**config.mk**
```make
export PLATFORM = asap7
export DESIGN_NAME = mul_share_sched_flat
export DESIGN_NICKNAME = d
export VERILOG_FILES = /design/src/rtl/mul_share_sched_if.sv /design/src/rtl/mul_share_sched.sv /design/src/flat_wrapper.sv
export SDC_FILE = /design/constraint.sdc
export NUM_CORES = 1
export LEC_CHECK = 0
export ABC_AREA = 1
export BUFFER_PORTS_ARGS = -buffer_cell BUFx2_ASAP7_75t_R
export CAP_MARGIN = 20
export CORE_UTILIZATION = 45
export CORNER = WC
export DETAILED_ROUTE_END_ITERATION = 12
export PLACE_DENSITY = 0.68
export SYNTH_ARGS = -nofsm -noshare
export SYNTH_HDL_FRONTEND = slang
export SYNTH_SLANG_ARGS = --single-unit
```
**constraint.sdc**
```tcl
# times in ps, capacitances in fF
create_clock -name clk -period 1860 [get_ports clk]
set_input_delay 186 -clock clk [delete_from_list [all_inputs] [get_ports clk]]
set_output_delay 186 -clock clk [all_outputs]
set_load 10 [all_outputs]
```
**src/rtl/mul_share_sched_if.sv**
```systemverilog
// Requester-side bundle for the shared multiplier scheduler.
// Carries the operand handshake, the result steering and the flush controls.
interface mul_share_sched_if #(
  parameter int NREQ  = 4,
  parameter int WIDTH = 16
);
  logic [NREQ-1:0]       req_valid;
  logic [NREQ*WIDTH-1:0] req_a;
  logic [NREQ*WIDTH-1:0] req_b;
  logic [NREQ-1:0]       req_ready;
  logic [NREQ-1:0]       rsp_valid;
  logic [2*WIDTH-1:0]    rsp_data;
  logic                  flush;
  logic                  flush_done;
  logic                  busy;

  modport master (
    output req_valid, req_a, req_b, flush,
    input  req_ready, rsp_valid, rsp_data,
    input  flush_done, busy
  );

  modport slave (
    input  req_valid, req_a, req_b, flush,
    output req_ready, rsp_valid, rsp_data,
    output flush_done, busy
  );
endinterface

```
**src/rtl/mul_share_sched.sv**
```systemverilog
// Round-robin arbiter sharing one pipelined unsigned multiplier.
// Products return one-hot tagged after MUL_LAT cycles; flush drains the pipe.
module mul_share_sched #(
  parameter int NREQ    = 4,
  parameter int WIDTH   = 16,
  parameter int MUL_LAT = 3
) (
  input logic clk,
  input logic reset,
  mul_share_sched_if.slave bus
);
  localparam int IW = $clog2(NREQ);
  localparam int PW = 2 * WIDTH;

  typedef enum logic [1:0] {
    RUN,
    DRAIN,
    DONE
  } state_t;

  state_t r_state;
  state_t w_state_nx;

  logic [IW-1:0]      r_rr;
  logic [IW-1:0]      w_idx;
  logic               w_hit;
  logic [NREQ-1:0]    w_gnt;
  logic [MUL_LAT-1:0] r_v;
  logic [IW-1:0]      r_tag [MUL_LAT];
  logic [PW-1:0]      r_p   [MUL_LAT];
  logic [WIDTH-1:0]   w_a;
  logic [WIDTH-1:0]   w_b;
  logic [PW-1:0]      w_prod;
  logic [NREQ-1:0]    w_rsp;
  logic               w_busy;

  // Circular search from r_rr; the first valid requester wins.
  always_comb begin
    int j;
    j     = 0;
    w_gnt = '0;
    w_idx = '0;
    w_hit = 1'b0;
    if (r_state == RUN && !bus.flush) begin
      for (int k = 0; k < NREQ; k++) begin
        j = (int'(r_rr) + k) % NREQ;
        if (!w_hit && bus.req_valid[j]) begin
          w_hit = 1'b1;
          w_idx = IW'(j);
        end
      end
    end
    if (w_hit) w_gnt[w_idx] = 1'b1;
  end

  assign w_a    = bus.req_a[w_idx*WIDTH +: WIDTH];
  assign w_b    = bus.req_b[w_idx*WIDTH +: WIDTH];
  assign w_prod = PW'(w_a) * PW'(w_b);
  assign w_busy = |r_v;

  always_ff @(posedge clk) begin
    if (!reset) begin
      r_state <= RUN;
      r_rr    <= '0;
      r_v     <= '0;
      for (int s = 0; s < MUL_LAT; s++) begin
        r_tag[s] <= '0;
        r_p[s]   <= '0;
      end
    end else begin
      r_state <= w_state_nx;
      if (w_hit) begin
        r_rr <= (w_idx == IW'(NREQ - 1)) ? '0 : w_idx + 1'b1;
      end
      r_v[0] <= w_hit;
      if (w_hit) begin
        r_tag[0] <= w_idx;
        r_p[0]   <= w_prod;
      end
      // Payload only moves with a valid, so the last stage holds the last product.
      for (int s = 1; s < MUL_LAT; s++) begin
        r_v[s] <= r_v[s-1];
        if (r_v[s-1]) begin
          r_tag[s] <= r_tag[s-1];
          r_p[s]   <= r_p[s-1];
        end
      end
    end
  end

  always_comb begin
    w_state_nx = r_state;
    unique case (r_state)
      RUN:     if (bus.flush) w_state_nx = DRAIN;
      DRAIN:   if (!w_busy) w_state_nx = DONE;
      DONE:    if (!bus.flush) w_state_nx = RUN;
      default: w_state_nx = RUN;
    endcase
  end

  always_comb begin
    w_rsp = '0;
    if (r_v[MUL_LAT-1]) w_rsp[r_tag[MUL_LAT-1]] = 1'b1;
  end

  assign bus.req_ready  = w_gnt;
  assign bus.rsp_valid  = w_rsp;
  assign bus.rsp_data   = r_p[MUL_LAT-1];
  assign bus.busy       = w_busy;
  assign bus.flush_done = (r_state == DONE);
endmodule

```
**src/flat_wrapper.sv**
```systemverilog
// flat-port wrapper written by rule: the top's interface ports become plain ports
module mul_share_sched_flat 
#(
  parameter int NREQ    = 4,
  parameter int WIDTH   = 16,
  parameter int MUL_LAT = 3
)
  (clk, reset, bus_req_valid, bus_req_a, bus_req_b, bus_flush, bus_req_ready, bus_rsp_valid, bus_rsp_data, bus_flush_done, bus_busy);
  mul_share_sched_if #(.NREQ(NREQ), .WIDTH(WIDTH)) bus_i ();
  input logic clk;
  input logic reset;
  input wire logic [$bits(bus_i.req_valid)-1:0] bus_req_valid;
  input wire logic [$bits(bus_i.req_a)-1:0] bus_req_a;
  input wire logic [$bits(bus_i.req_b)-1:0] bus_req_b;
  input wire logic [$bits(bus_i.flush)-1:0] bus_flush;
  output wire logic [$bits(bus_i.req_ready)-1:0] bus_req_ready;
  output wire logic [$bits(bus_i.rsp_valid)-1:0] bus_rsp_valid;
  output wire logic [$bits(bus_i.rsp_data)-1:0] bus_rsp_data;
  output wire logic [$bits(bus_i.flush_done)-1:0] bus_flush_done;
  output wire logic [$bits(bus_i.busy)-1:0] bus_busy;
  assign bus_i.req_valid = bus_req_valid;
  assign bus_i.req_a = bus_req_a;
  assign bus_i.req_b = bus_req_b;
  assign bus_i.flush = bus_flush;
  assign bus_req_ready = bus_i.req_ready;
  assign bus_rsp_valid = bus_i.rsp_valid;
  assign bus_rsp_data = bus_i.rsp_data;
  assign bus_flush_done = bus_i.flush_done;
  assign bus_busy = bus_i.busy;
  mul_share_sched #(.NREQ(NREQ), .WIDTH(WIDTH), .MUL_LAT(MUL_LAT)) u_core (.clk(clk), .reset(reset), .bus(bus_i));
endmodule
```
; ---- Word-level counts from Yosys, hierarchy flattened
; Memory sizes are Yosys's and may differ from the RTL's.
; Cells that the tools add are included.
; Widths: inputs -> output; s select.
[op_classes]
add_sub_neg = 4
multipliers = 1
magnitude_cmp = 8
eq_ne = 6
n_shift = 2
muxes = 51
bitwise = 9
reduce_logical = 16
[op_table]
columns = op, count
row1 = $shiftx 64x7->16, 2
row2 = $mux 32, 3
row3 = $mul 16x16->32, 1
row4 = $mux 1, 27
row5 = $mux 2, 12
row6 = $lt 3x4->1 const B, 3
row7 = $lt 2x3->1 const B, 3
row8 = $bmux 1 s2, 4
row9 = $mux 4, 2
row10 = $logic_and 1x1->1, 6
row11 = $ne 2x2->1 const B, 3
row12 = $or 1x1->1, 6
row13 = $pmux 2 s3, 1
row14 = $reduce_or 2->1, 3
row15 = $add 2x1->2 const B, 2
row16 = $add 2x2->2 const B, 2
row17 = $demux 1 s2, 2
row18 = $eq 2x2->1 const B, 2
row19 = $ge 2x1->1 const B, 2
row20 = $logic_not 1->1, 4
row21 = $and 1x1->1 const A, 3
row22 = $reduce_and 3->1, 1
row23 = $reduce_or 3->1, 1
row24 = $eq 2x1->1 const B, 1
row25 = $logic_not 2->1, 1
[totals]
regBits = 7
ramBits = 102
output_inout_bits = 42
mem_count = 2
[mem_list]
columns = memory, words, width, rd, rd_ports_with_merged_regs, wr, line
row1 = u_core.r_p, 3, 32, 3, 0, 3, mul_share_sched.sv:30  ; logic [PW-1:0] r_p [MUL_LAT];
row2 = u_core.r_tag, 3, 2, 3, 0, 3, mul_share_sched.sv:29  ; logic [IW-1:0] r_tag [MUL_LAT];

; ---- Logic depth before layout (Yosys ltp)
; Gate-level depths: netlist (run 1).
[logic_depth]
word_depth = 22
depth_mapped = 45

; ---- Worst setup path after synthesis (run 1)
; OpenSTA, ideal clock, no wires.
[synth_timing]
kind = input -> register
startpoint = input port bus_req_valid[0]
endpoint = memory u_core.r_p[0][26] (netlist bit)
arrival_ps = 1843.6
path_slack_ps = -11.2
stages = 42
path_buffers = 5
cell_sequence = NAND2x1 INVx1 NOR2x1 NAND2x2 OAI21x1 AOI21x1 NAND2x2 NOR2x2 BUFx3 BUFx2 AO22x1 AO221x1 BUFx2 BUFx2 AND2x2 FAx1 INVx1 FAx1 [6 not listed] INVx1 FAx1 NOR2x1 INVx1 AND2x2 INVx1 OR2x2 AOI22x1 AND3x1 AOI21x1 INVx1 AOI21x1 OAI21x1 AOI21x1 INVx1 OR2x2 AO32x1 BUFx2
[synth_rtl]
columns = item, line
row1 = from (decl), flat_wrapper.sv:12  ; input wire logic [$bits(bus_i.req_valid)-1:0] bus_req_valid;
row2 = to (decl), mul_share_sched.sv:30

==> results of run 1 <==
[metal layers]
layer,global-route usage (%),vias to the layer above,routed length [um]
M5,1.32,0,77
M7,0,-,0
M2,23.6,8392,1660
M6,0,0,0
M4,3.27,72,617
M3,17.8,1021,2060
M1,-,5796,-
[sequential cells by signal, indices dropped and copies added, names as in the netlist]
signal	count
u_core.r_tag	6
u_core.r_v	3
u_core.r_state	2
u_core.r_p	96
u_core.r_rr	2
[cell usage after synthesis, types with 4 or more instances]
cell type / n / share of area (%)
OAI22x1: 9 / 0.61
NAND2x2: 8 / 0.54
AND2x2: 235 / 9.5
XOR2x2: 68 / 5.0
AND3x1: 41 / 1.7
BUFx2: 207 / 7.0
OA21x2: 12 / 0.57
DFFHQNx1: 109 / 15
BUFx3: 8 / 0.32
NOR3x1: 8 / 0.59
NOR2x2: 12 / 0.81
FAx1: 190 / 18
AOI22x1: 12 / 0.81
XNOR2x2: 14 / 1.0
AO22x1: 22 / 1.3
AOI21x1: 51 / 2.7
OR3x1: 7 / 0.28
NAND2x1: 142 / 5.7
AO32x1: 93 / 5.0
OAI21x1: 52 / 2.8
OR2x2: 13 / 0.52
INVx2: 4 / 0.11
INVx1: 466 / 9.4
NOR2x1: 151 / 6.1
AO21x1: 37 / 1.5
NAND3x1: 12 / 0.89
AO221x1: 17 / 1.1
AOI221x1: 4 / 0.38
[stage by stage]
step | hold WS (ps) | cells | utilization [%] | worst slack (ps)
4_1_cts | 77.5 | 2227 | 48.0 | 5.79
3_5_place_dp | 77.5 | 2210 | 47.3 | -56.4
6_report | 77.6 | 2254 | 48.5 | 70.6
2_1_floorplan | 74.5 | 2020 | - | 1.00
3_3_place_gp | 77.1 | 2210 | 47.3 | -31.5
5_1_grt | 80.7 | 2254 | 48.5 | -17.0
[cell type report]
cell class | count | area share [%]
clock buffer | 12 | 0.961
tap | 160 | 2.04
clock inverter | 4 | 0.280
multi-input combinational | 1222 | 64.5
timing repair buffer | 276 | 9.20
inverter | 471 | 9.10
sequential | 109 | 13.9
[worst max-delay path, delay by kind of cell, from the launching register on]
kind                       cells  cell delay, ps
adders and majority gates      6             504
AOI/OAI and AO/OA             10             312
xor gates and xnor gates       1              67
buffers and inverters         11             389
and+or+nand+nor               12             396
DFF                            1              83
[what timing repair did]
action | CTS | global route
setup buffers | 1 | 27
endpoints found under the setup margin | 1 | 11
pin swaps | 1 | 40
resized for setup | 0 | 25
[worst paths after layout]
kind | cells past startpoint | slack [ps] | end | start
worst min-delay path | 1 | 78 | u_core.r_p[0][2]$_SDFFCE_PN0P_ | u_core.r_p[0][2]$_SDFFCE_PN0P_
worst min register to register | 1 | 78 | u_core.r_p[0][2]$_SDFFCE_PN0P_ | u_core.r_p[0][2]$_SDFFCE_PN0P_
worst max-delay path | 40 | 71 | u_core.r_p[0][30]$_SDFFCE_PN0P_ | u_core.r_rr[0]$_SDFFE_PN0P_
worst max register to register | 40 | 71 | u_core.r_p[0][30]$_SDFFCE_PN0P_ | u_core.r_rr[0]$_SDFFE_PN0P_
[cell families (layout without fill, tap and decap cells)]
group	after synthesis	in the layout	share of synthesized area, %
flip-flops	109	109	14.7
AND/OR/NAND/NOR	631	631	26.7
adder cells (fa/ha/maj)	193	193	18.1
AO/OA/AOI/OAI	314	314	17.2
XOR/XNOR	84	84	6.23
buffers and inverters	689	763	17.1
==> qor.yml, run 1 <==
clock_tree:
  cts_max_path_buffers: 2
  cts-root-buf: "BUFx8"
  htreeDepth: 3
  cts_tree: "done"
  cts_sinks: 109
  cts_buffers: 9
  clkTransAtPathRegs_ps: 33
  hold_buffers: 0
  clk_latency_ps: 83
logic_synthesis:
  synth_seq_cells: 109
  syn_area_per_cell_um2: 0.107
  synth_nets: 2345
  seq_area_frac_synth_pct: 14.7
  synthArstFlopShare_pct: 0
  yosysWarnings: 1
  syn_area_um2: 217
  synth_cells: 2020
  ys.flop_type: "DFFHQNx1"
  synth.distinct_cells: 36
drt:
  drt-pass1-iter-count: 4
  num_vias: 15300
  routed_via_density: 6.78
  drt_iter0_drc: 364
  wirelength_mm: 4.42
  route.detailed.drc: 0
  drt-wirelength-per-cell_um: 1.96
  antenna_left: 0
worst_setup_path:
  cp.arrival_ps: 1854
  path_class: "flip-flop to flip-flop"
  cp_slowest_stage_delay_ps: 103
  critPathMaxFanout: 14
  worst_path_max_delay_cell: "FAx1"
  crit_required_ps: 1925
  cp-end-kind: "flip-flop"
  start_kind: "flip-flop"
floorplanning:
  fp-row-count: 80
  coreArea_um2: 472
  io_pins: 177
  start_util_pct: 45.9
  die_y_um: 23.9
  die_w_um: 23.9
  dieArea_um2: 573
timing:
  min_period_ps: 1789
  hold_viol: 0
  drv_slew: 0
  setup_viol: 0
  fin_tns_setup_ps: 0
  rsz0062_at_grt: "yes"
  tightest_slew_ps: 222
  fmax_mhz: 559
  post-route-period-util_pct: 96.2
  max_slew_margin_pct: 30.6
  skew_ps: 8.21
global_routing:
  grt-ovfl-total: 0
  grt_max_degree: 48
  first_global_vias: 14400
  grt_pass1_wl_mm: 7.27
  track_usage_pct: 9.39
flow_run:
  drv_cap: 0
cells_and_area:
  seq_area_um2: 31.8
  final_cell_area_um2: 229
  final_cell_mix: "460 x INVx1, 245 x BUFx2, 235 x AND2x2"
  layout_commonest_cell: "INVx1"
  area_growth_pct: 5.77
  drive_gt1_share_pct: 32.4
  num_antenna_cells: 0
  multiInputGateArea_um2: 148
  nNetsFinal: 2414
  nFillCells: 2462
min_path:
  hold_path.class: "flip-flop to flip-flop"
placed_design:
  port_buffers: 176
  gp_congestion: 0.608
  postPlaceCellArea_um2: 224
  dp_hpwl_mm: 3.86
run_status:
  status: "finished clean"
Power of run 1 is left out: the tool's default activity adds up to more than one toggle a clock period on the data nets, which glitch-free logic cannot reach.
==> inputs of run 2 (changes only) <==
- ABC_AREA: 1 -> unset
==> run 2 against run 1 <==
Net effect: count of clock-buffer cells in the layout up 1; core utilization down 0.46 points; critical path depth down 13; fmax up 2.2%; wire length down 5.7%; sequential share of layout area up 1.0 points; synthesized cell count down 14%; hold slack worse by 4.6 ps; register-to-register slack better by 39 ps; area after synthesis down 6.7%; first-iteration DRC count down 15%; critical path type unchanged; largest cell class unchanged.
==> qor.yml, run 2 <==
run_status:
  status: "finished clean"  # unchanged
cells_and_area:
  drive_gt1_share_pct: 43.5  # was 32.4%
  final_cell_mix: "336 x INVx1, 292 x AND2x2, 209 x BUFx2"  # was 460 x INVx1, 245 x BUFx2, 235 x AND2x2
  nFillCells: 2321  # was 2462
  largestRegisters: "u_core.r_p: 96 flops, u_core.r_tag: 6 flops, u_core.r_v: 3 flops"  # unchanged
  largest_reg_flops: 96  # unchanged
  nNetsFinal: 2147  # was 2414
  final_cell_area_um2: 214  # was 229 um2
  area_growth_pct: 5.73  # was 5.77%
  top_register: "u_core.r_p"  # unchanged
  num_antenna_cells: 0  # unchanged
  layout_commonest_cell: "INVx1"  # unchanged
floorplanning:
  start_util_pct: 45.4  # was 45.9%
  dieArea_um2: 538  # was 573 um2
  die_y_um: 23.2  # was 23.9 um
  fp-row-count: 78  # was 80
  die_w_um: 23.2  # was 23.9 um
  coreArea_um2: 445  # was 472 um2
  io_pins: 177  # unchanged
logic_synthesis:
  synth_commonest_cells: "336 x INVx1, 292 x AND2x2, 190 x FAx1"  # was 466 x INVx1, 235 x AND2x2, 207 x BUFx2
  synth_cells: 1739  # was 2020
  synth_seq_cells: 109  # unchanged
  seq_area_frac_synth_pct: 15.7  # was 14.7%
  synth.area.top_cells: "FAx1 19%, DFFHQNx1 16%, AND2x2 13%, INVx1 7.3%, XNOR2x2 6.2%"  # was FAx1 18%, DFFHQNx1 15%, AND2x2 9.5%, INVx1 9.4%, BUFx2 7.0%
  syn_area_per_cell_um2: 0.116  # was 0.107 um2
  yosys.cell_count.top_type: "INVx1"  # unchanged
  synth_compound_area_share_pct: 17.4  # was 17.2%
  syn_area_um2: 202  # was 217 um2
  synth_xor_area_share_pct: 9.29  # was 6.23%
  synth_top_area_share_pct: 19.2  # was 17.9%
  yosysTopAreaCell: "FAx1"  # unchanged
  synth_comb_area_leader: "simple AND/OR/NAND/NOR gates"  # unchanged
  ys.flop_type: "DFFHQNx1"  # unchanged
  yosysWarnings: 1  # unchanged
  synth.distinct_cells: 43  # was 36
  synthSimpleGateAreaFrac_pct: 24.1  # was 26.7%
  synth_fa_ha_area_share_pct: 20.8  # was 18.1%
  synth_nets: 2064  # was 2345
  synthArstFlopShare_pct: 0  # unchanged
placed_design:
  postPlaceCellArea_um2: 212  # was 224 um2
  dp_hpwl_mm: 3.56  # was 3.86 mm
  port_buffers: 176  # unchanged
  gp_congestion: 0.588  # was 0.608
timing:
  max_slew_margin_pct: 25.3  # was 30.6%
  hold_viol: 0  # unchanged
  skew_ps: 9.75  # was 8.21 ps
  fin_tns_setup_ps: 0  # unchanged
  fmax_mhz: 571  # was 559 MHz
  rsz0062_at_grt: "no"  # was yes
  drv_slew: 0  # unchanged
  post-route-period-util_pct: 94.1  # was 96.2%
  min_period_ps: 1750  # was 1789 ps
  setup_viol: 0  # unchanged
  tightest_slew_ps: 239  # was 222 ps
clock_tree:
  cts_sinks: 109  # unchanged
  cts-root-buf: "BUFx4"  # was BUFx8
  hold_buffers: 0  # unchanged
  cts-resized-gates: 0  # unchanged
  htreeDepth: 3  # unchanged
  cts_max_path_buffers: 2  # unchanged
  cts_buffers: 9  # unchanged
  postCtsSetupBuffers: 0  # was 1
  clk_latency_ps: 99  # was 83 ps
  clkTransAtPathRegs_ps: 48  # was 33 ps
  cts_tree: "done"  # unchanged
worst_setup_path:
  critPathMaxFanout: 17  # was 14
  path_class: "flip-flop to flip-flop"  # unchanged
  r2r-start: "u_core.r_rr[1]$_SDFFE_PN0P_"  # was u_core.r_rr[0]$_SDFFE_PN0P_
  crit_path_end: "u_core.r_p[0][23]$_SDFFCE_PN0P_"  # was u_core.r_p[0][30]$_SDFFCE_PN0P_
  cp_slowest_stage_delay_ps: 173  # was 103 ps
  cp-end-kind: "flip-flop"  # unchanged
  reg2regPathDepth: 27  # was 40
  r2r_end: "u_core.r_p[0][23]$_SDFFCE_PN0P_"  # was u_core.r_p[0][30]$_SDFFCE_PN0P_
  worst_path_max_delay_cell: "FAx1"  # unchanged
  crit_required_ps: 1933  # was 1925 ps
  cp.arrival_ps: 1824  # was 1854 ps
  rrSetupSlack_ps: 110  # was 71 ps
  crit_start: "u_core.r_rr[1]$_SDFFE_PN0P_"  # was u_core.r_rr[0]$_SDFFE_PN0P_
  start_kind: "flip-flop"  # unchanged
min_path:
  hold_path.class: "flip-flop to flip-flop"  # unchanged
drt:
  routed_via_density: 6.97  # was 6.78
  drt_iter0_drc: 311  # was 364
  wirelength_mm: 4.16  # was 4.42 mm
  drt-wirelength-per-cell_um: 2.10  # was 1.96 um
  highest_layer: "M5"  # unchanged
  route.detailed.drc: 0  # unchanged
  num_vias: 13800  # was 15300
  m3_length_mm: 2.01  # was 2.06 mm
  antenna_left: 0  # unchanged
  drt-pass1-iter-count: 4  # unchanged
  wl_m2_mm: 1.60  # was 1.66 mm
  routed-wl-m4_um: 499  # was 617 um
global_routing:
  grt-ovfl-total: 0  # unchanged
  first_global_vias: 13300  # was 14400
  grt_pass1_wl_mm: 6.79  # was 7.27 mm
  track_usage_pct: 9.57  # was 9.39%
  grt_max_degree: 34  # was 48
flow_run:
  drv_cap: 0  # unchanged
-- run 2: layer usage --
metal	global-route usage, %	vias to the layer above
M5	1.03	0
M7	0	-
M6	0	0
M2	23.4	7760
M1	-	5129
M3	19.0	838
M4	3.22	79
-- run 2: kinds of logic after synthesis --
logic type | Yosys count
adder cells (fa/ha/maj) | 214
AO/OA/AOI/OAI | 267
buffers and inverters | 482
AND/OR/NAND/NOR | 550
XOR/XNOR | 117
flip-flops | 109
-- run 2: final cells by class --
cell class / instances / area [um2] / share of cell area, %
timing repair buffer: 214 / 16.0 / 7.51
inverter: 340 / 14.9 / 6.99
tap: 156 / 4.55 / 2.13
multi-input combinational: 1148 / 145 / 67.7
sequential: 109 / 31.8 / 14.9
clock inverter: 2 / 0.190 / 0.0887
clock buffer: 13 / 1.57 / 0.737
-- run 2: critical path: cells and delay by family, from the launching register on --
kind                     cells  cell delay, ps
flip-flops                   1             112
AND/OR/NAND/NOR              7             315
AO/OA/AOI/OAI               10             496
adder cells (fa/ha/maj)      5             564
XOR/XNOR                     1              42
buffers and inverters        4             184
-- run 2: worst min-delay path by stage --
stage | start | to | slack [ps] | cells after the start
finish | u_core.r_p[0][31]$_SDFFCE_PN0P_ | u_core.r_p[0][63]$_SDFFCE_PN0P_ | 73 | 1
global route | u_core.r_p[0][12]$_SDFFCE_PN0P_ | u_core.r_p[0][44]$_SDFFCE_PN0P_ | 75 | 1
CTS | u_core.r_p[0][20]$_SDFFCE_PN0P_ | u_core.r_p[0][52]$_SDFFCE_PN0P_ | 74 | 1
detailed placement | u_core.r_p[0][88]$_SDFFCE_PN0P_ | u_core.r_p[0][88]$_SDFFCE_PN0P_ | 78 | 1
global placement | u_core.r_p[0][84]$_SDFFCE_PN0P_ | u_core.r_p[0][84]$_SDFFCE_PN0P_ | 78 | 1
floorplan | u_core.r_p[0][64]$_SDFFCE_PN0P_ | u_core.r_p[0][64]$_SDFFCE_PN0P_ | 75 | 1
-- run 2: through the flow --
step | hold WS (ps) | std cells | worst slack (ps) | utilization, %
finish | 73.0 | 1982 | 110 | 48.0
global route | 75.3 | 1982 | 38.8 | 48.0
CTS | 73.9 | 1982 | 109 | 48.0
detailed placement | 78.3 | 1967 | 22.9 | 47.6
global placement | 77.8 | 1967 | 46.3 | 47.6
floorplan | 75.4 | 1739 | 25.9 | -
Power of run 2 is left out for the same reason.
